This run uses the ASAP7 PDK with modified .lib files. The gates' delay, capacitance and power values were changed, so the results differ from those of the original ASAP7. The other PDK files (.lef, .gds, wire RC) are unchanged.

`src/rtl/mux_pkg.sv`:
```
// ---------------------------------------------------------------------------
// mux_pkg
// Shared constants and elaboration-time helpers for the pipelined mux tree.
//   MUX_MAX_N  : largest channel count the tree is built for
//   clog2_int  : ceil(log2(value)), used to derive the tree depth from N
//   is_pow2    : true when value is a positive power of two
// ---------------------------------------------------------------------------
package mux_pkg;

    localparam int MUX_MAX_N = 64;

    function automatic int clog2_int(input int value);
        int result;
        int rem;
        result = 0;
        rem    = value - 1;
        while (rem > 0) begin
            result = result + 1;
            rem    = rem >> 1;
        end
        return result;
    endfunction

    function automatic bit is_pow2(input int value);
        return (value > 0) && ((value & (value - 1)) == 0);
    endfunction

endpackage

```
`src/rtl/mux2_w.sv`:
```
// ---------------------------------------------------------------------------
// mux2_w
// Combinational WIDTH-bit 2:1 multiplexer; one tree node of mux_tree_pipe.
// Ports:
//   in0  in   WIDTH  operand chosen when sel = 0 (lower channel index)
//   in1  in   WIDTH  operand chosen when sel = 1 (higher channel index)
//   sel  in   1      select
//   out  out  WIDTH  selected operand
// ---------------------------------------------------------------------------
module mux2_w #(
    parameter int WIDTH = 64
) (
    input  logic [WIDTH-1:0] in0,
    input  logic [WIDTH-1:0] in1,
    input  logic             sel,
    output logic [WIDTH-1:0] out
);

    assign out = sel ? in1 : in0;

endmodule

```
`src/rtl/mux_tree_pipe.sv`:
```
// ---------------------------------------------------------------------------
// mux_tree_pipe
// N-to-1, WIDTH-bit selector built as a binary tree of 2:1 muxes with one
// register rank per tree level, so the request takes exactly LEVELS enabled
// edges to reach the output. A valid bit travels alongside the data.
// Ports:
//   clk        in   1          rising-edge clock
//   reset      in   1          asynchronous, active-high reset
//   en         in   1          1 = pipeline advances, 0 = every rank holds
//   flush      in   1          clears every rank's valid bit (wins over en=0)
//   in_valid   in   1          current in/sel pair is a real request
//   in         in   N*WIDTH    channel k at in[k*WIDTH +: WIDTH]
//   sel        in   LEVELS     channel index, unsigned
//   out        out  WIDTH      selected channel, LEVELS cycles after capture
//   out_valid  out  1          out carries a valid result
// ---------------------------------------------------------------------------
module mux_tree_pipe
    import mux_pkg::*;
#(
    parameter  int WIDTH  = 64,
    parameter  int N      = 8,
    localparam int LEVELS = clog2_int(N)
) (
    input  logic                 clk,
    input  logic                 reset,
    input  logic                 en,
    input  logic                 flush,
    input  logic                 in_valid,
    input  logic [N*WIDTH-1:0]   in,
    input  logic [LEVELS-1:0]    sel,
    output logic [WIDTH-1:0]     out,
    output logic                 out_valid
);

    if (!is_pow2(N) || (N < 2) || (N > MUX_MAX_N) || (WIDTH < 1)) begin : g_param_check
        $error("mux_tree_pipe: N must be a power of two in [2, MUX_MAX_N] and WIDTH >= 1");
    end

    genvar gi, gk;

    // Level gi reduces N>>gi operands to N>>(gi+1) results and registers them.
    for (gi = 0; gi < LEVELS; gi++) begin : g_lvl
        localparam int NODES = N >> (gi + 1);

        logic [WIDTH-1:0] opnd_w [2*NODES];
        logic [WIDTH-1:0] data_d [NODES];
        logic [WIDTH-1:0] data_q [NODES];
        logic             sel_bit_w;
        logic             valid_in_w;
        logic             valid_d;
        logic             valid_q;

        // Operand source: the raw channels for the first level, the previous
        // rank for every later level. The select bit for level gi is sel[gi];
        // later levels find it at bit 0 of the previous rank's shifted copy.
        if (gi == 0) begin : g_src
            for (gk = 0; gk < 2*NODES; gk++) begin : g_op
                assign opnd_w[gk] = in[gk*WIDTH +: WIDTH];
            end
            assign sel_bit_w  = sel[0];
            assign valid_in_w = in_valid;
        end else begin : g_src
            for (gk = 0; gk < 2*NODES; gk++) begin : g_op
                assign opnd_w[gk] = g_lvl[gi-1].data_q[gk];
            end
            assign sel_bit_w  = g_lvl[gi-1].g_sel.sel_q[0];
            assign valid_in_w = g_lvl[gi-1].valid_q;
        end

        for (gk = 0; gk < NODES; gk++) begin : g_node
            mux2_w #(
                .WIDTH (WIDTH)
            ) u_mux (
                .in0 (opnd_w[2*gk]),
                .in1 (opnd_w[2*gk+1]),
                .sel (sel_bit_w),
                .out (data_d[gk])
            );
        end

        // Flush takes priority over both advance and hold.
        always_comb begin
            valid_d = valid_q;
            if (en) begin
                valid_d = valid_in_w;
            end
            if (flush) begin
                valid_d = 1'b0;
            end
        end

        always_ff @(posedge clk or posedge reset) begin
            if (reset) begin
                valid_q <= 1'b0;
                for (int k = 0; k < NODES; k++) begin
                    data_q[k] <= '0;
                end
            end else begin
                valid_q <= valid_d;
                if (en) begin
                    for (int k = 0; k < NODES; k++) begin
                        data_q[k] <= data_d[k];
                    end
                end
            end
        end

        // Select bits still needed downstream, stored shifted so that bit 0
        // is always the select for the next level. The last rank needs none.
        if (gi < LEVELS - 1) begin : g_sel
            logic [LEVELS-2-gi:0] sel_d;
            logic [LEVELS-2-gi:0] sel_q;

            if (gi == 0) begin : g_sel_src
                assign sel_d = sel[LEVELS-1:1];
            end else begin : g_sel_src
                assign sel_d = g_lvl[gi-1].g_sel.sel_q[LEVELS-1-gi:1];
            end

            always_ff @(posedge clk or posedge reset) begin
                if (reset) begin
                    sel_q <= '0;
                end else if (en) begin
                    sel_q <= sel_d;
                end
            end
        end
    end

    // Outputs come straight from the last rank: no input-to-output comb path.
    assign out       = g_lvl[LEVELS-1].data_q[0];
    assign out_valid = g_lvl[LEVELS-1].valid_q;

endmodule
```
`config.mk`:
```
export PLATFORM = asap7
export DESIGN_NAME = mux_tree_pipe
export DESIGN_NICKNAME = d
export VERILOG_FILES = /design/src/rtl/mux_pkg.sv /design/src/rtl/mux2_w.sv /design/src/rtl/mux_tree_pipe.sv
export SDC_FILE = /design/constraint.sdc
export NUM_CORES = 1
export LEC_CHECK = 0
export ABC_AREA = 1
export BUFFER_PORTS_ARGS = -buffer_cell BUFx4_ASAP7_75t_R
export CAP_MARGIN = 20
export CORE_MARGIN = 1
export CORE_UTILIZATION = 52
export CORNER = TC
export DETAILED_ROUTE_END_ITERATION = 16
export HOLD_SLACK_MARGIN = 8.0
export PLACE_DENSITY = 0.82
export SYNTH_ARGS = -nofsm -noshare
export SYNTH_HDL_FRONTEND = slang
export SYNTH_SLANG_ARGS = --single-unit
export TC_NLDM_LIB_FILES = /design/modified/asap7sc7p5t_AO_RVT_TT_nldm_211120.lib /design/modified/asap7sc7p5t_INVBUF_RVT_TT_nldm_220122.lib /design/modified/asap7sc7p5t_OA_RVT_TT_nldm_211120.lib /design/modified/asap7sc7p5t_SIMPLE_RVT_TT_nldm_211120.lib /design/modified/asap7sc7p5t_SEQ_RVT_TT_nldm_220123.lib
```
`constraint.sdc`:
```
# times in ps, capacitances in fF
create_clock -name clk -period 1970 [get_ports clk]
set_input_delay 591 -clock clk [delete_from_list [all_inputs] [get_ports clk]]
set_output_delay 591 -clock clk [all_outputs]
set_load 2 [all_outputs]
```
`asap7_excerpts/config.mk`:
```
# Excerpt of asap7/config.mk
# The design's config.mk overrides what is set with ?=.
export DONT_USE_CELLS          = *x1p*_ASAP7* *xp*_ASAP7*
export DONT_USE_CELLS          += SDF* ICG*
export IO_PLACER_H             ?= M4
export IO_PLACER_V             ?= M5
export MIN_ROUTING_LAYER       ?= M2
export MIN_CLK_ROUTING_LAYER   ?= M4
export MAX_ROUTING_LAYER       ?= M7
```
`asap7_excerpts/tech.lef`:
```
# Excerpt of asap7/lef/asap7_tech_1x_201209.lef
LAYER M1
  TYPE ROUTING ;
  DIRECTION VERTICAL ;
  PITCH 0.036 ;
  WIDTH 0.018 ;
END M1
LAYER M2
  TYPE ROUTING ;
  DIRECTION HORIZONTAL ;
  WIDTH 0.018 ;
  PITCH 0.045 0.036 ;
END M2
LAYER M3
  TYPE ROUTING ;
  DIRECTION VERTICAL ;
  PITCH 0.036 ;
  WIDTH 0.018 ;
END M3
LAYER M4
  TYPE ROUTING ;
  DIRECTION HORIZONTAL ;
  PITCH 0.048 ;
  WIDTH 0.024 ;
END M4
LAYER M5
  TYPE ROUTING ;
  DIRECTION VERTICAL ;
  PITCH 0.048 ;
  WIDTH 0.024 ;
END M5
LAYER M6
  TYPE ROUTING ;
  DIRECTION HORIZONTAL ;
  PITCH 0.064 ;
  WIDTH 0.032 ;
END M6
LAYER M7
  TYPE ROUTING ;
  DIRECTION VERTICAL ;
  PITCH 0.064 ;
  WIDTH 0.032 ;
  TYPE ROUTING ;
  DIRECTION VERTICAL ;
END M7
# Excerpt of asap7/lef/asap7sc7p5t_28_R_1x_220121a.lef
SITE asap7sc7p5t
  CLASS CORE ;
  SIZE 0.054 BY 0.270 ;
END asap7sc7p5t
```
`asap7_excerpts/setRC.tcl`:
```
# Excerpt of asap7/setRC.tcl
# kohm/um and fF/um, for estimates until the routed wires are extracted.
set_layer_rc -layer M2 -resistance 4.62311E-02 -capacitance 1.84542E-01
set_layer_rc -layer M3 -resistance 3.63251E-02 -capacitance 1.53955E-01
set_layer_rc -layer M4 -resistance 2.03083E-02 -capacitance 1.89434E-01
set_layer_rc -layer M5 -resistance 1.93005E-02 -capacitance 1.71593E-01
set_layer_rc -layer M6 -resistance 1.18619E-02 -capacitance 1.76146E-01
set_layer_rc -layer M7 -resistance 1.25311E-02 -capacitance 1.47030E-01
set_wire_rc -signal -resistance 3.23151E-02 -capacitance 1.73323E-01
set_wire_rc -clock -resistance 5.13971E-02 -capacitance 1.44549E-01
```
`asap7_excerpts/modified/cells.lib`:
```
/* modified .lib (not the original values) */
/* Excerpt of the modified library that the flow read. It holds, for a selection of cell families,
   the type with the most instances after synthesis of the first run. It also covers part of the
   worst setup path after layout of the first run. Delay tables are given for some arcs of that
   path, cut to the rows and columns near its slews and loads. Where several tables fit an arc's
   edges, the slowest sets its delay; tables that set no delay on this path are left out. The other
   tables are samples, cut to their first index points. All files have the units and conditions of
   the first. Everything else is left out. */
/* /design/modified/asap7sc7p5t_AO_RVT_TT_nldm_211120.lib (modified) */
library (asap7sc7p5t_AO_RVT_TT_nldm_211120) {
  delay_model : table_lookup;
  capacitive_load_unit (1,ff);
  leakage_power_unit : "1pW";
  time_unit : "1ps";
  voltage_unit : "1V";
  input_threshold_pct_fall : 50;
  input_threshold_pct_rise : 50;
  nom_voltage : 0.7;
  output_threshold_pct_fall : 50;
  output_threshold_pct_rise : 50;
  slew_lower_threshold_pct_fall : 10;
  slew_lower_threshold_pct_rise : 10;
  slew_upper_threshold_pct_fall : 90;
  slew_upper_threshold_pct_rise : 90;
  lu_table_template (delay_template_7x7_x1) {
    variable_1 : input_net_transition;
    variable_2 : total_output_net_capacitance;
  }
  power_lut_template (power_template_7x7_x1) {
    variable_1 : input_transition_time;
    variable_2 : total_output_net_capacitance;
  }
  cell (AOI21x1_ASAP7_75t_R) {
    area : 0.11664;
    leakage_power () {
      value : 260.266;
    }
    pin (Y) {
      direction : output;
      function : "(!A1 * !B) + (!A2 * !B)";
      timing () {
        related_pin : "A2";
        timing_sense : negative_unate;
        timing_type : combinational;
        cell_rise (delay_template_7x7_x1) {
          index_1 ("10, 20, 40, 80");
          index_2 ("0.36, 0.72, 1.44");
          values ( \
            "7.9599, 9.06727, 11.3012", \
            "9.7259, 11.0107, 13.3924", \
            "12.226, 13.7876, 16.6578", \
            "15.6347, 17.7233, 21.3067" \
          );
        }
      }
      timing () {
        related_pin : "B";
        timing_sense : negative_unate;
        timing_type : combinational;
        when : "(A1 * !A2)";
        cell_fall (delay_template_7x7_x1) {
          index_1 ("160, 320");
          index_2 ("1.44, 2.88");
          values ( \
            "24.5601, 32.5677", \
            "32.5821, 43.435" \
          );
        }
      }
      internal_power () {
        related_pin : "B";
        when : "(!A1 * !A2)";
        rise_power (power_template_7x7_x1) {
          index_1 ("5, 10, 20");
          index_2 ("0.36, 0.72");
          values ( \
            "0.192779, 0.195779", \
            "0.188413, 0.192144", \
            "0.188214, 0.188168" \
          );
        }
      }
    }
    pin (A1) {
      direction : input;
      capacitance : 1.52415;
      rise_capacitance : 1.5054;
      fall_capacitance : 1.52415;
    }
    pin (A2) {
      direction : input;
      capacitance : 1.31971;
      rise_capacitance : 1.31971;
      fall_capacitance : 1.31858;
    }
    pin (B) {
      direction : input;
      capacitance : 1.55409;
      rise_capacitance : 1.55409;
      fall_capacitance : 1.55139;
    }
  }
}
/* /design/modified/asap7sc7p5t_INVBUF_RVT_TT_nldm_220122.lib (modified) */
library (asap7sc7p5t_INVBUF_RVT_TT_nldm_211120) {
  lu_table_template (delay_template_7x7_x1) {
    variable_1 : input_net_transition;
    variable_2 : total_output_net_capacitance;
  }
  cell (BUFx12_ASAP7_75t_R) {
    area : 0.23328;
    pin (Y) {
      direction : output;
      function : "A";
      timing () {
        related_pin : "A";
        timing_sense : positive_unate;
        timing_type : combinational;
        cell_fall (delay_template_7x7_x1) {
          index_1 ("5, 10, 20");
          index_2 ("92.16, 184.32");
          values ( \
            "62.782, 94.4908", \
            "65.0057, 96.8243", \
            "69.429, 101.126" \
          );
        }
      }
    }
    pin (A) {
      direction : input;
      capacitance : 1.38452;
      rise_capacitance : 1.38452;
      fall_capacitance : 1.3842;
    }
  }
  cell (BUFx2_ASAP7_75t_R) {
    area : 0.0729;
    leakage_power () {
      value : 283.766;
    }
    pin (Y) {
      direction : output;
      function : "A";
    }
    pin (A) {
      direction : input;
      capacitance : 0.614421;
      rise_capacitance : 0.614421;
      fall_capacitance : 0.614364;
    }
  }
  cell (BUFx3_ASAP7_75t_R) {
    area : 0.08748;
    pin (Y) {
      direction : output;
      function : "A";
      timing () {
        related_pin : "A";
        timing_sense : positive_unate;
        timing_type : combinational;
        cell_rise (delay_template_7x7_x1) {
          index_1 ("80, 160, 320");
          index_2 ("46.08, 92.16");
          values ( \
            "111.97, 185.203", \
            "123.824, 197.363", \
            "139.032, 212.263" \
          );
        }
      }
    }
    pin (A) {
      direction : input;
      capacitance : 0.724028;
      rise_capacitance : 0.724028;
      fall_capacitance : 0.724001;
    }
  }
  cell (INVx11_ASAP7_75t_R) {
    area : 0.18954;
    pin (Y) {
      direction : output;
      function : "!A";
      timing () {
        related_pin : "A";
        timing_sense : negative_unate;
        timing_type : combinational;
        cell_rise (delay_template_7x7_x1) {
          index_1 ("160, 320");
          index_2 ("92.16, 184.32, 368.64");
          values ( \
            "96.1457, 138.438, 211.384", \
            "130.675, 189.402, 274.308" \
          );
        }
      }
    }
    pin (A) {
      direction : input;
      capacitance : 8.92929;
      rise_capacitance : 8.92929;
      fall_capacitance : 8.91917;
    }
  }
  cell (INVx1_ASAP7_75t_R) {
    area : 0.04374;
    leakage_power () {
      value : 91.0627;
    }
    pin (Y) {
      direction : output;
      function : "!A";
    }
    pin (A) {
      direction : input;
      capacitance : 0.874098;
      rise_capacitance : 0.874098;
      fall_capacitance : 0.873702;
    }
  }
}
/* /design/modified/asap7sc7p5t_SIMPLE_RVT_TT_nldm_211120.lib (modified) */
library (asap7sc7p5t_SIMPLE_RVT_TT_nldm_211120) {
  lu_table_template (delay_template_7x7_x1) {
    variable_1 : input_net_transition;
    variable_2 : total_output_net_capacitance;
  }
  power_lut_template (power_template_7x7_x1) {
    variable_1 : input_transition_time;
    variable_2 : total_output_net_capacitance;
  }
  cell (AND2x2_ASAP7_75t_R) {
    area : 0.08748;
    leakage_power () {
      value : 262.125;
    }
    pin (Y) {
      direction : output;
      function : "(A * B)";
      timing () {
        related_pin : "A";
        timing_sense : positive_unate;
        timing_type : combinational;
        cell_rise (delay_template_7x7_x1) {
          index_1 ("5, 10, 20");
          index_2 ("1.44, 2.88");
          values ( \
            "16.0897, 19.0566", \
            "17.0927, 20.0506", \
            "19.0042, 21.9571" \
          );
        }
      }
    }
    pin (A) {
      direction : input;
      capacitance : 0.526825;
      rise_capacitance : 0.526825;
      fall_capacitance : 0.512412;
    }
    pin (B) {
      direction : input;
      capacitance : 0.573691;
      rise_capacitance : 0.573367;
      fall_capacitance : 0.573691;
    }
  }
  cell (NAND2x1_ASAP7_75t_R) {
    area : 0.08748;
    leakage_power () {
      value : 185.208;
    }
    pin (Y) {
      direction : output;
      function : "(!A) + (!B)";
      timing () {
        related_pin : "A";
        timing_sense : negative_unate;
        timing_type : combinational;
        cell_rise (delay_template_7x7_x1) {
          index_1 ("5, 10, 20");
          index_2 ("0.72, 1.44");
          values ( \
            "14.3204, 18.411", \
            "16.6876, 20.9125", \
            "21.736, 25.8812" \
          );
        }
      }
    }
    pin (A) {
      direction : input;
      capacitance : 1.02979;
      rise_capacitance : 1.02979;
      fall_capacitance : 0.99213;
    }
    pin (B) {
      direction : input;
      capacitance : 1.02994;
      rise_capacitance : 1.0284;
      fall_capacitance : 1.02994;
    }
  }
  cell (NOR2x1_ASAP7_75t_R) {
    area : 0.08748;
    leakage_power () {
      value : 88.6278;
    }
    pin (Y) {
      direction : output;
      function : "(!A * !B)";
      timing () {
        related_pin : "A";
        timing_sense : negative_unate;
        timing_type : combinational;
        cell_rise (delay_template_7x7_x1) {
          index_1 ("5, 10");
          index_2 ("0.72, 1.44, 2.88");
          values ( \
            "6.93212, 9.02769, 13.156", \
            "8.05518, 10.1673, 14.3171" \
          );
        }
      }
      internal_power () {
        related_pin : "B";
        rise_power (power_template_7x7_x1) {
          index_1 ("5, 10, 20");
          index_2 ("0.72, 1.44");
          values ( \
            "0.180184, 0.183715", \
            "0.174472, 0.179905", \
            "0.170549, 0.173445" \
          );
        }
      }
    }
    pin (A) {
      direction : input;
      capacitance : 1.00136;
      rise_capacitance : 0.963743;
      fall_capacitance : 1.00136;
    }
    pin (B) {
      direction : input;
      capacitance : 1.01718;
      rise_capacitance : 1.01718;
      fall_capacitance : 1.01471;
    }
  }
  cell (OR2x2_ASAP7_75t_R) {
    area : 0.08748;
    leakage_power () {
      value : 234.29;
    }
    pin (Y) {
      direction : output;
      function : "(A) + (B)";
      timing () {
        related_pin : "A";
        timing_sense : positive_unate;
        timing_type : combinational;
        cell_rise (delay_template_7x7_x1) {
          index_1 ("5, 10");
          index_2 ("1.44, 2.88, 5.76");
          values ( \
            "15.3259, 18.1204, 23.1196", \
            "16.7872, 19.595, 24.5964" \
          );
        }
      }
    }
    pin (A) {
      direction : input;
      capacitance : 0.709404;
      rise_capacitance : 0.693641;
      fall_capacitance : 0.709404;
    }
    pin (B) {
      direction : input;
      capacitance : 0.72907;
      rise_capacitance : 0.72907;
      fall_capacitance : 0.727383;
    }
  }
  cell (TIEHIx1_ASAP7_75t_R) {
    area : 0.04374;
    leakage_power () {
      value : 1.80628;
    }
    pin (H) {
      direction : output;
      function : "1";
    }
  }
}
/* /design/modified/asap7sc7p5t_SEQ_RVT_TT_nldm_220123.lib (modified) */
library (asap7sc7p5t_SEQ_RVT_TT_nldm_220123) {
  lu_table_template (delay_template_7x7) {
    variable_1 : input_net_transition;
    variable_2 : total_output_net_capacitance;
  }
  power_lut_template (passive_power_template_7x1) {
    variable_1 : input_transition_time;
  }
  cell (DFFASRHQNx1_ASAP7_75t_R) {
    area : 0.37908;
    leakage_power () {
      value : 582.881;
    }
    pin (QN) {
      direction : output;
      function : "IQN";
      timing () {
        related_pin : "CLK";
        timing_sense : non_unate;
        timing_type : rising_edge;
        cell_rise (delay_template_7x7) {
          index_1 ("5, 10, 20");
          index_2 ("0.72, 1.44");
          values ( \
            "44.6188, 49.1312", \
            "46.1193, 50.6302", \
            "49.0385, 53.5644" \
          );
        }
      }
    }
    pin (CLK) {
      direction : input;
      capacitance : 0.499931;
      rise_capacitance : 0.499931;
      fall_capacitance : 0.497984;
      internal_power () {
        when : "(!D * !RESETN * !SETN * !QN)";
        rise_power (passive_power_template_7x1) {
          index_1 ("5, 10");
          values ( \
            "0.213611, 0.211286" \
          );
        }
      }
    }
    pin (D) {
      direction : input;
      capacitance : 0.606613;
      rise_capacitance : 0.606613;
      fall_capacitance : 0.603455;
    }
    pin (RESETN) {
      direction : input;
      capacitance : 0.798973;
      rise_capacitance : 0.798973;
      fall_capacitance : 0.79631;
    }
    pin (SETN) {
      direction : input;
      capacitance : 1.16581;
      rise_capacitance : 1.16342;
      fall_capacitance : 1.16581;
    }
    ff (IQN,IQNN) {
      clear : "!SETN";
      clocked_on : "CLK";
      next_state : "!D";
      preset : "!RESETN";
    }
  }
}
```
The following results are with the modified .lib, not the original.
Yosys cells after proc, flatten, opt, wreduce, memory -nomap -nowiden
Index checks and enable logic that the tools add are counted.
{"block": "word_totals", "latch_bits": 0, "memories": 0, "mem_bits_rw": 0, "elab_cells": 26, "romBits": 0, "inputBits": 520, "reg_bits": 454}
{"block": "classes", "n_eq_ne": 0, "n_shift": 0, "n_mux": 13, "n_addsub": 0, "n_div": 0, "n_mul": 0, "magnitude_cmp": 0, "reduce_logical": 1, "n_bitwise": 0}
{"op": "2-to-1 mux 64 bit", "n": 7}
{"op": "2-to-1 mux 1 bit", "n": 6}
{"op": "nonzero test 2 bit", "n": 1}

Depth between registers and ports, before layout
Gate-level depths: netlist of the first run.
{"block": "logic_depth", "depth_word": 2, "depth_mapped": 7, "ltp_nobuf": 4}

Modules after synthesis
From an unflattened synthesis of the first run, not the netlist that was laid out.
{"block": "unflattened", "cells_unflattened": 3363, "area_unflattened_um2": 441.220}
{"mod": "mux_tree_pipe", "n_inst": 1, "area_each_um2": 281.190, "cells_each": 1921}
{"mod": "mux2_w", "n_inst": 7, "area_each_um2": 22.861, "cells_each": 206}

Least setup slack after synthesis of the first run
OpenSTA, ideal clock, no wires.
{"block": "synth_timing", "path_type": "input to register", "from": "input port en", "to": "register g_lvl[2].data_q (netlist bit out[58])", "t_arrival_ps": 737.6, "setup_ps": 18.2, "path_slack_ps": 1214.2, "n_path_buf": 4, "path_stages": 7, "cell_sequence": "BUFx6f INVx3 BUFx12f BUFx12f BUFx12f AOI21x1 AOI21x1"}
{"item": "start: declaration", "line": "mux_tree_pipe.sv:26", "rtl": "input logic en,"}
{"item": "end signal: indexed assignment", "line": "mux_tree_pipe.sv:102", "rtl": "data_q[k] <= data_d[k];"}
{"item": "end: declaration", "line": "mux_tree_pipe.sv:47", "rtl": "logic [WIDTH-1:0] data_q [NODES];"}

Use of the excerpt's cells after synthesis of the first run
{"cell": "AOI21x1", "n": 897, "total_area_um2": 104.626}
{"cell": "DFFASRHQNx1", "n": 454, "total_area_um2": 172.102}
{"cell": "NOR2x1", "n": 260, "total_area_um2": 22.745}
{"cell": "INVx1", "n": 260, "total_area_um2": 11.372}
{"cell": "NAND2x1", "n": 256, "total_area_um2": 22.395}
{"cell": "AND2x2", "n": 193, "total_area_um2": 16.884}
{"cell": "OR2x2", "n": 192, "total_area_um2": 16.796}
{"cell": "BUFx2", "n": 100, "total_area_um2": 7.290}
{"cell": "BUFx3", "n": 42, "total_area_um2": 3.674}
{"cell": "TIEHIx1", "n": 1, "total_area_um2": 0.044}
{"cell": "types not in the excerpt (8)", "n": 70, "total_area_um2": 12.962}
{"cell": "all cells", "n": 2725, "total_area_um2": 390.890}

Worst setup path after layout of the first run, arc by arc
Extracted parasitics: loads include the wires, and delays are computed at the effective capacitance, not at the whole load.
{"block": "layout_path_start", "path_type": "input to register", "input_arrival_ps": 591.0}
{"cell": "BUFx12", "arc": "A to Y", "edge_in_out": "fall to fall", "wire_delay_in_ps": 0.1, "in_slew_ps": 0.4, "load_fF": 111.36, "arc_delay_ps": 45.3}
{"cell": "INVx11", "arc": "A to Y", "edge_in_out": "fall to rise", "wire_delay_in_ps": 71.5, "in_slew_ps": 234.3, "load_fF": 92.26, "arc_delay_ps": 99.3}
{"cell": "BUFx3", "arc": "A to Y", "edge_in_out": "rise to rise", "wire_delay_in_ps": 18.8, "in_slew_ps": 162.4, "load_fF": 46.42, "arc_delay_ps": 115.7}
{"cell": "BUFx3", "arc": "A to Y", "edge_in_out": "rise to rise", "wire_delay_in_ps": 10.9, "in_slew_ps": 188.2, "load_fF": 59.32, "arc_delay_ps": 139.9}
{"cell": "AOI21x1", "arc": "B to Y", "edge_in_out": "rise to fall", "wire_delay_in_ps": 18.6, "in_slew_ps": 238.7, "load_fF": 1.60, "arc_delay_ps": 29.5}
{"cell": "AOI21x1", "arc": "A2 to Y", "edge_in_out": "fall to rise", "wire_delay_in_ps": 0.2, "in_slew_ps": 38.2, "load_fF": 0.70, "arc_delay_ps": 13.4}
{"block": "layout_path_end", "t_arrival_ps": 1154.4, "required_time_ps": 2067.7, "path_slack_ps": 913.2}

The following results are with the modified .lib, not the original.
==> results by group, run 1 <==
Clock network
  • TritonCTS clock tree: done
  • Num Clock Sinks: 454
  • Resized Gates After CTS: 0
  • Reg clk slew, reported paths: 22 ps
  • Setup Buffers After CTS: 0
  • Num CTS Buffers: 24
  • Post-CTS Hold Buffers: 0
  • Max Buffers Root-to-Sink: 3
  • Worst skew pair latency: 124 ps
  • CTS H-tree lvls: 1
  • Root buf cell: BUFx8

Floorplanning
  • Die area: 865.4 um2
  • Initial Utilization: 52.36%
  • I/O pins: 585
  • Die X: 29.42 um
  • Die H: 29.42 um
  • Rows: 101
  • Core Region: 746.6 um2

Detailed routing
  • Drt via density: 6.870
  • Routed wire length: 9.162 mm
  • Routed vias: 26,767
  • Drt drc: 0
  • DR WL/cell: 2.352 um
  • Drt pass-1 iters: 4
  • WL M2: 2.952 mm
  • Starting DRT DRC Count: 592
  • Post-DRT Antenna Nets: 0
  • M3 WL: 4.602 mm
  • Wire length on M4: 1.173 mm

Power and ir drop
  • Clk network pwr share: 30.6%
  • NetSw: 266.5 uW
  • Flop pwr share: 36.2%
  • Sw Ratio: 39.94%
  • Internal power: 400.0 uW
  • Maximum vdd drop: 1.201 mV
  • Gate power share: 33.3%
  • Static Leak: 613.4 nW
  • PD cells: 1416 nW/um2

Timing
  • Max-slew headroom: 0.3149%
  • Final setup vio count: 0
  • Crit share post-route: 53.64%
  • Worst clock skew: 14.21 ps
  • Setup TNS: 0 ps
  • Fin crit period: 1057 ps
  • RSZ-0062 raised after global routing: no
  • Count of pins over their slew limit: 0
  • Hold Vio Cnt, Final: 0
  • FMAX: 946.3 MHz
  • Worst slew pin tran: 319.0 ps

Critical path
  • Req. time, crit path: 2068 ps
  • CP Capture Type: flop
  • CP max FO: 84
  • Worst-path cell chain: BUFx12 > INVx11 > BUFx3 > BUFx3 > AOI21x1 > AOI21x1
  • Slowest stage cell, crit path: BUFx3
  • Crit path DAT: 1154 ps
  • Crit Path Category: in2reg
  • WP buf/inv: 4
  • CP delay by family, top: buffers and inverters
  • CP peak stage delay: 140 ps
  • Startpoint Class: input pin

Layout
  • Diode count: 0
  • Layout area overhead: 20.49%
  • Fraction of layout cells with a size suffix above 1: 28.96%
  • Fill cell count: 3,853
  • Multi-input logic area: 184.4 um2
  • Final cell count without fillers: 3,896
  • Reg area: 172.1 um2
  • NumNets Final: 4,145

Yosys
  • Post-synthesis register bit count: 454
  • Syn avg cell area: 0.1434 um2
  • Prevailing post-synth register cell: DFFASRHQNx1
  • Cells after synthesis: 2,725
  • Top-count cell post-synth: AOI21x1
  • Post-synthesis adder-cell area fraction: 0%
  • Ys async rst share: 100.0%
  • Top cell type's share of synthesized area: 44.03%
  • Xor/xnor cell area share of the yosys netlist: 0%
  • Leading area contributor after synthesis: DFFASRHQNx1
  • Synth top cells by count: AOI21x1 (897), DFFASRHQNx1 (454), INVx1 (260), NOR2x1 (260), NAND2x1 (256)
  • Area contributors post-synth: DFFASRHQNx1 (44%), AOI21x1 (27%), NOR2x1 (5.8%)
  • Simple-gate share of the synthesized area: 20.33%
  • Compound-Gate Fraction of Synth Area: 26.86%
  • Largest family of logic cells by synthesized area: compound AO/OA/AOI/OAI gates
  • Cell area after synthesis: 390.9 um2
  • Seq/Total Area, Yosys: 44.03%
  • Synthesis Warnings: 1
  • Distinct cells, synth: 18

Global routing
  • Gr ovfl total: 0
  • Pin count of the biggest net entering global routing: 148
  • Vias in the first global route: 25,158
  • Gr usage total: 12.67%
  • First-pass GRT wire length: 14.01 mm

Min path
  • Hold Path Class: reg2reg

Run
  • Max Cap Violations: 0

Placed design
  • DP Wirelength: 6.855 mm
  • Number of buffers added on ports: 584
  • Final Wtd Congestion: 0.5683
  • Inst Count DP: 3,849

Outcome
  • Status: finished clean
final cells by class:
cell class	count	area share [%]
Sequential cell	454	36.54
Timing Repair Buffer	623	13.79
Clock buffer	36	2.034
Tap cell	253	1.566
Multi-Input combinational cell	1806	39.16
Inverter	262	2.517
Clock inverter	8	0.1734
Tie cell	454	4.216
kinds of logic (layout without fill, tap and decap cells):
kind of cell           after synthesis  count (layout)
other                                1             454
AND/OR/NAND/NOR                    905             905
buffers and inverters              464             929
flip-flops                         454             454
AO/OA/AOI/OAI                      901             901
registers in the layout (all words and copies together), names as in the netlist:
name and count:
g_lvl.data_q 384, g_lvl.g_sel.sel_q 3, g_lvl.valid_q 2, out 64, out_valid 1
final timing paths:
kind / startpoint / endpoint / slack (ps) / cells after the start
setup / recovery: en / g_lvl[1].data_q[6] / 913 / 6
max in group asynchronous: reset / g_lvl[1].data_q[108] / 1040 / 4
hold / removal: g_lvl[0].data_q[128] / g_lvl[1].data_q[64] / 50 / 2
min in group asynchronous: reset / g_lvl[0].data_q[96] / 514 / 2
setup reg to reg: g_lvl[0].g_sel.sel_q[0] / g_lvl[1].data_q[115] / 1375 / 5
hold reg to reg: g_lvl[0].data_q[128] / g_lvl[1].data_q[64] / 50 / 2
per-layer routing:
metal  up-vias  part of all wire [%]  GRT usage, %
M1        9977                     -             -
M3        1725                    50         25.99
M6           6                     0             0
M5           8                   4.7         3.229
M2       14697                    32         28.57
M7           -                     0             0
M4         354                    13         4.530
per-stage QoR:
step	utilization, %	power (mW)	hold slack [ps]	instance area [um2]	worst slack [ps]
2_1_floorplan	-	0.4099	57.01	410.7	661.4
3_3_place_gp	61.52	0.4663	58.55	459.3	856.6
3_5_place_dp	61.52	0.4682	59.53	459.3	846.8
4_1_cts	62.91	0.6687	49.29	469.7	971.7
5_1_grt	63.09	0.6887	50.71	471.0	908.0
6_report	63.09	0.6671	49.98	471.0	913.2
cell usage in the layout (no fill, tap or decap):
cell / synthesis / final
AND2x2: 193 / 193
AO21x1: 4 / 4
AOI21x1: 897 / 897
BUFx10: 0 / 6
BUFx12: 0 / 2
BUFx16f: 0 / 22
BUFx2: 100 / 1
BUFx24: 0 / 3
BUFx3: 42 / 25
BUFx4: 1 / 582
BUFx6f: 11 / 11
BUFx8: 0 / 7
CKINVDCx6p67: 0 / 1
DFFASRHQNx1: 454 / 454
INVx1: 260 / 259
INVx11: 0 / 2
INVx2: 0 / 3
INVx3: 2 / 4
INVx8: 0 / 1
NAND2x1: 256 / 256
NOR2x1: 260 / 260
NOR3x1: 4 / 4
OR2x2: 192 / 192
TIEHIx1: 1 / 454
worst register-to-register path, stage by stage (launching register included):
cell and delay (ps):
DFFASRHQNx1 124, BUFx6f 85, BUFx6f 140, BUFx3 141, OR2x2 81, AOI21x1 8
power groups by stage:
stage	clock network, mW	logic [mW]	registers (mW)
3_3_place_gp	0	0.220	0.246
2_1_floorplan	0	0.165	0.245
4_1_cts	0.205	0.222	0.242
6_report	0.204	0.222	0.241
3_5_place_dp	0	0.221	0.247
5_1_grt	0.213	0.233	0.243
(Power assumes the default switching activity.)
==> run 2: changes to the inputs <==
==> constraint.sdc (replaced) <==
# times in ps, capacitances in fF
create_clock -name clk -period 920 [get_ports clk]
set_input_delay 276 -clock clk [delete_from_list [all_inputs] [get_ports clk]]
set_output_delay 276 -clock clk [all_outputs]
set_load 2 [all_outputs]
The following results are with the modified .lib, not the original.
==> results by group, run 2 (synthesis gave the netlist of run 1 again) <==
Timing
  • Crit share post-route: 66.46%
  • Worst slew pin tran: 396.0 ps
  • Count of pins over their slew limit: 46
  • FMAX: 1635 MHz
  • Setup TNS: 0 ps
  • Hold Vio Cnt, Final: 0
  • RSZ-0062 raised after global routing: no
  • Worst clock skew: 13.90 ps
  • Max-slew headroom: -23.75%
  • Worst setup margin: 308.5 ps
  • Final setup vio count: 0
  • Fin crit period: 611.5 ps

Detailed routing
  • M3 WL: 4.651 mm
  • DR WL/cell: 2.336 um
  • Post-DRT Antenna Nets: 0
  • Wire length on M4: 1.081 mm
  • Drt via density: 6.847
  • Routed wire length: 9.110 mm
  • WL M2: 2.927 mm
  • Drt drc: 0
  • Routed vias: 26,696
  • Drt pass-1 iters: 4
  • Starting DRT DRC Count: 547

Outcome
  • Status: complete, but fails checks
  • Violated checks: slew limit

Power and ir drop
  • Flop pwr share: 36.4%
  • Static Leak: 613.1 nW
  • PD cells: 3010 nW/um2
  • Power after layout: 1.418 mW
  • Maximum vdd drop: 2.844 mV
  • Internal power: 844.2 uW
  • Gate power share: 33.5%
  • NetSw: 573.1 uW
  • Sw Ratio: 40.42%
  • Clk network pwr share: 30.1%

Clock network
  • CTS H-tree lvls: 1
  • Num CTS Buffers: 25
  • Setup Buffers After CTS: 0
  • Resized Gates After CTS: 0
  • Num Clock Sinks: 454
  • Reg clk slew, reported paths: 22 ps
  • Root buf cell: BUFx8
  • Post-CTS Hold Buffers: 0
  • Max Buffers Root-to-Sink: 3
  • Worst skew pair latency: 126 ps
  • TritonCTS clock tree: done

Global routing
  • Vias in the first global route: 25,300
  • Gr usage total: 12.65%
  • First-pass GRT wire length: 14.04 mm
  • Pin count of the biggest net entering global routing: 148
  • Gr ovfl total: 0

Critical path
  • Req. time, crit path: 1020 ps
  • CP max FO: 86
  • Startpoint Class: input pin
  • Crit path DAT: 711 ps
  • Crit Path Category: in2reg
  • CP Capture Type: flop

Layout
  • Largest register FFs: 384
  • Fill cell count: 3,903
  • Core Util, Final: 63.09%
  • NumNets Final: 4,149
  • Most frequent cells in the layout: AOI21x1 (897), BUFx4 (582), DFFASRHQNx1 (454), TIEHIx1 (454), NOR2x1 (260)
  • Final cell count without fillers: 3,899
  • Reg with most FFs: g_lvl.data_q
  • Diode count: 0
  • Layout area overhead: 20.50%
  • Most common cell after layout, fill and taps aside: AOI21x1
  • Fraction of layout cells with a size suffix above 1: 29.02%

Floorplanning
  • Rows: 101
  • Initial Utilization: 52.36%
  • Die H: 29.42 um
  • Die area: 865.4 um2
  • Core Region: 746.6 um2
  • Die X: 29.42 um
  • I/O pins: 585

Placed design
  • DP Wirelength: 6.869 mm
  • Inst Count DP: 3,855
  • Number of buffers added on ports: 584
  • Post-place setup slack: 268.8 ps
  • Final Wtd Congestion: 0.5722

Min path
  • Hold Path Class: reg2reg

Run
  • Max Cap Violations: 0
## run 2: cell types whose count changed in the layout (fill, tap and decap cells not counted), sizes merged
| cell | before | now |
|---|---|---|
| INV | 269 | 271 |
| BUF | 659 | 660 |
## run 2: cell type report
class | instances | area, um2 | area share, %
Tie cell | 454 | 19.86 | 4.216
Sequential cell | 454 | 172.1 | 36.54
Inverter | 262 | 11.90 | 2.526
Tap cell | 253 | 7.377 | 1.566
Multi-Input combinational cell | 1806 | 184.4 | 39.16
Clock inverter | 10 | 0.9623 | 0.2043
Timing Repair Buffer | 626 | 65.41 | 13.89
Clock buffer | 34 | 8.967 | 1.904
## run 2: per-layer routing
metal	up-vias	part of all wire (%)	track usage [%]
M1	9984	-	-
M2	14751	32	27.28
M3	1586	51	26.86
M4	357	12	4.619
M5	10	4.9	3.252
M6	8	0	0
M7	-	0	0
## run 2: critical path, stage by stage
cell	delay (ps)
BUFx12	31
INVx11	56
BUFx6f	108
AND2x2	52
AOI21x1	10
## run 2: power by group through the flow
stage | Combinational (mW) | Sequential (mW) | Clock (mW)
finish | 0.475 | 0.516 | 0.426
global route | 0.499 | 0.520 | 0.444
CTS | 0.476 | 0.517 | 0.429
detailed placement | 0.475 | 0.528 | 0
global placement | 0.471 | 0.527 | 0
floorplan | 0.353 | 0.522 | 0
## run 2: worst paths after layout
path                                        end                    start  cells past startpoint  slack [ps]
setup / recovery            g_lvl[0].data_q[29]                       en                      5         309
hold / removal                          out[11]      g_lvl[1].data_q[11]                      2          51
setup reg to reg           g_lvl[1].data_q[120]  g_lvl[0].g_sel.sel_q[0]                      4         501
hold reg to reg                         out[11]      g_lvl[1].data_q[11]                      2          51
max in group asynchronous               out[42]                    reset                      3         477
min in group asynchronous   g_lvl[0].data_q[30]                    reset                      2         178
## run 2: stage by stage
stage	hold slack, ps	cell area [um2]
2_1_floorplan	57.01	410.7
3_3_place_gp	58.69	461.1
3_5_place_dp	58.86	461.1
4_1_cts	52.38	471.0
5_1_grt	53.87	471.0
6_report	51.33	471.0
==> run 3: changes to the inputs <==
==> constraint.sdc (replaced) <==
# times in ps, capacitances in fF
create_clock -name clk -period 520 [get_ports clk]
set_input_delay 156 -clock clk [delete_from_list [all_inputs] [get_ports clk]]
set_output_delay 156 -clock clk [all_outputs]
set_load 2 [all_outputs]
The following results are with the modified .lib, not the original.
==> results by group, run 3 (synthesis gave the netlist of run 1 again) <==
Clock network
  • Worst skew pair latency: 127 ps
  • Post-CTS Hold Buffers: 0
  • Root buf cell: BUFx8
  • Resized Gates After CTS: 0
  • Max Buffers Root-to-Sink: 3
  • Num CTS Buffers: 24
  • Reg clk slew, reported paths: 29 ps
  • Num Clock Sinks: 454
  • Setup Buffers After CTS: 0
  • TritonCTS clock tree: done
  • CTS H-tree lvls: 1

Layout
  • Multi-input logic area: 184.4 um2
  • Largest register FFs: 384
  • Core Util, Final: 63.89%
  • Reg with most FFs: g_lvl.data_q
  • Most common cell after layout, fill and taps aside: AOI21x1
  • Diode count: 0
  • NumNets Final: 4,177
  • Fraction of layout cells with a size suffix above 1: 29.58%
  • Reg area: 172.1 um2
  • Layout area overhead: 22.03%
  • Final cell count without fillers: 3,928
  • Most frequent cells in the layout: AOI21x1 (897), BUFx4 (582), DFFASRHQNx1 (454), TIEHIx1 (454), NOR2x1 (260)
  • Fill cell count: 3,846

Floorplanning
  • I/O pins: 585
  • Initial Utilization: 52.36%
  • Die area: 865.4 um2
  • Rows: 101
  • Die X: 29.42 um
  • Die H: 29.42 um
  • Core Region: 746.6 um2

Critical path
  • Crit path DAT: 503 ps
  • Worst r2r dst: g_lvl[1].data_q[82]
  • CP max FO: 74
  • Req. time, crit path: 620 ps
  • Worst reg2reg path startpoint: g_lvl[0].g_sel.sel_q[0]
  • Worst reg2reg path depth: 4
  • Startpoint Class: flop
  • CP Capture Type: flop
  • Crit Path Category: reg2reg
  • R2r setup slk: 116 ps

Min path
  • Hold path startpoint: g_lvl[0].data_q[160]
  • Hold Path Class: reg2reg
  • Hold path cells: 2
  • Endpoint, Worst Hold: g_lvl[1].data_q[96]

Timing
  • Count of pins over their slew limit: 0
  • Fin crit period: 403.7 ps
  • Crit share post-route: 77.63%
  • Max-slew headroom: 11.15%
  • Hold Vio Cnt, Final: 0
  • Setup TNS: 0 ps
  • Worst clock skew: 15.11 ps
  • RSZ-0062 raised after global routing: no
  • Final setup vio count: 0
  • FMAX: 2477 MHz
  • Worst slew pin tran: 284.3 ps

Power and ir drop
  • Flop pwr share: 36.2%
  • Clk network pwr share: 30.0%
  • Sw Ratio: 40.38%
  • Gate power share: 33.8%
  • Internal power: 1.502 mW
  • Static Leak: 632.1 nW
  • Maximum vdd drop: 4.243 mV
  • NetSw: 1.018 mW
  • PD cells: 5283 nW/um2

Placed design
  • DP Wirelength: 7.117 mm
  • Number of buffers added on ports: 584
  • Inst Count DP: 3,882
  • Final Wtd Congestion: 0.5848

Detailed routing
  • Wire length on M4: 1.188 mm
  • Routed wire length: 9.299 mm
  • Post-DRT Antenna Nets: 0
  • Drt via density: 6.875
  • Drt pass-1 iters: 6
  • Starting DRT DRC Count: 579
  • WL M2: 2.964 mm
  • DR WL/cell: 2.367 um
  • M3 WL: 4.653 mm
  • Routed vias: 27,006
  • Drt drc: 0

Global routing
  • Gr usage total: 12.83%
  • Vias in the first global route: 25,425
  • Gr ovfl total: 0
  • Pin count of the biggest net entering global routing: 128
  • First-pass GRT wire length: 14.14 mm

Run
  • Max Cap Violations: 0

Outcome
  • Status: finished clean
==> run 3: changes by cell type in the layout (fill, tap and decap cells not counted), sizes merged <==
cell  previous run  this run
BUF            660       690
INV            271       270
==> run 3: worst max-delay path by stage <==
stage                            startpoint                  end  slack (ps)  cells after the start
floorplan                             reset   g_lvl[0].data_q[0]          10                      1
global placement                         en  g_lvl[0].data_q[62]          66                      5
detailed placement                       en  g_lvl[0].data_q[62]          64                      5
CTS                                 out[62]              out[62]         121                      2
global route                        out[59]              out[59]         115                      2
finish              g_lvl[0].g_sel.sel_q[0]  g_lvl[1].data_q[82]         116                      4
==> run 3: worst max-delay path, cell delays in order, from the launching register on <==
cell,delay [ps]
DFFASRHQNx1,86
BUFx24,60
BUFx24,80
OR2x2,42
AOI21x1,9
==> run 3: final cells by class <==
cell class	count	area share (%)
clock inverters	9	0.1803
inverters	262	2.500
well taps	253	1.547
tie cells	454	4.163
clock buffers	35	1.910
flip-flops and latches	454	36.08
multi-input cells	1806	38.67
repair buffers	655	14.95
==> run 3: power groups by stage <==
stage                     Clock (mW)  Combinational (mW)  Sequential, mW
after global routing           0.788               0.893           0.919
after CTS                      0.759               0.851           0.914
after global placement             0               0.843           0.932
after detailed placement           0               0.849           0.933
final                          0.756               0.852           0.912
after floorplan                    0               0.624           0.922
==> run 3: stage by stage <==
stage	hold WS [ps]	area, um2	power (mW)	setup WS [ps]
floorplan	57.01	410.7	1.546	10.33
global placement	59.18	466.2	1.775	65.88
detailed placement	59.38	466.2	1.783	63.98
CTS	47.83	476.1	2.524	120.9
global route	51.01	477.0	2.600	115.2
finish	49.28	477.0	2.520	116.3
==> run 3: metal layers <==
layer | GRT usage, % | vias up | share of wire, %
M1 | - | 10041 | -
M2 | 28.49 | 14819 | 32
M3 | 26.39 | 1765 | 50
M4 | 4.428 | 367 | 13
M5 | 3.817 | 10 | 5.3
M6 | 0 | 4 | 0
M7 | 0 | - | 0
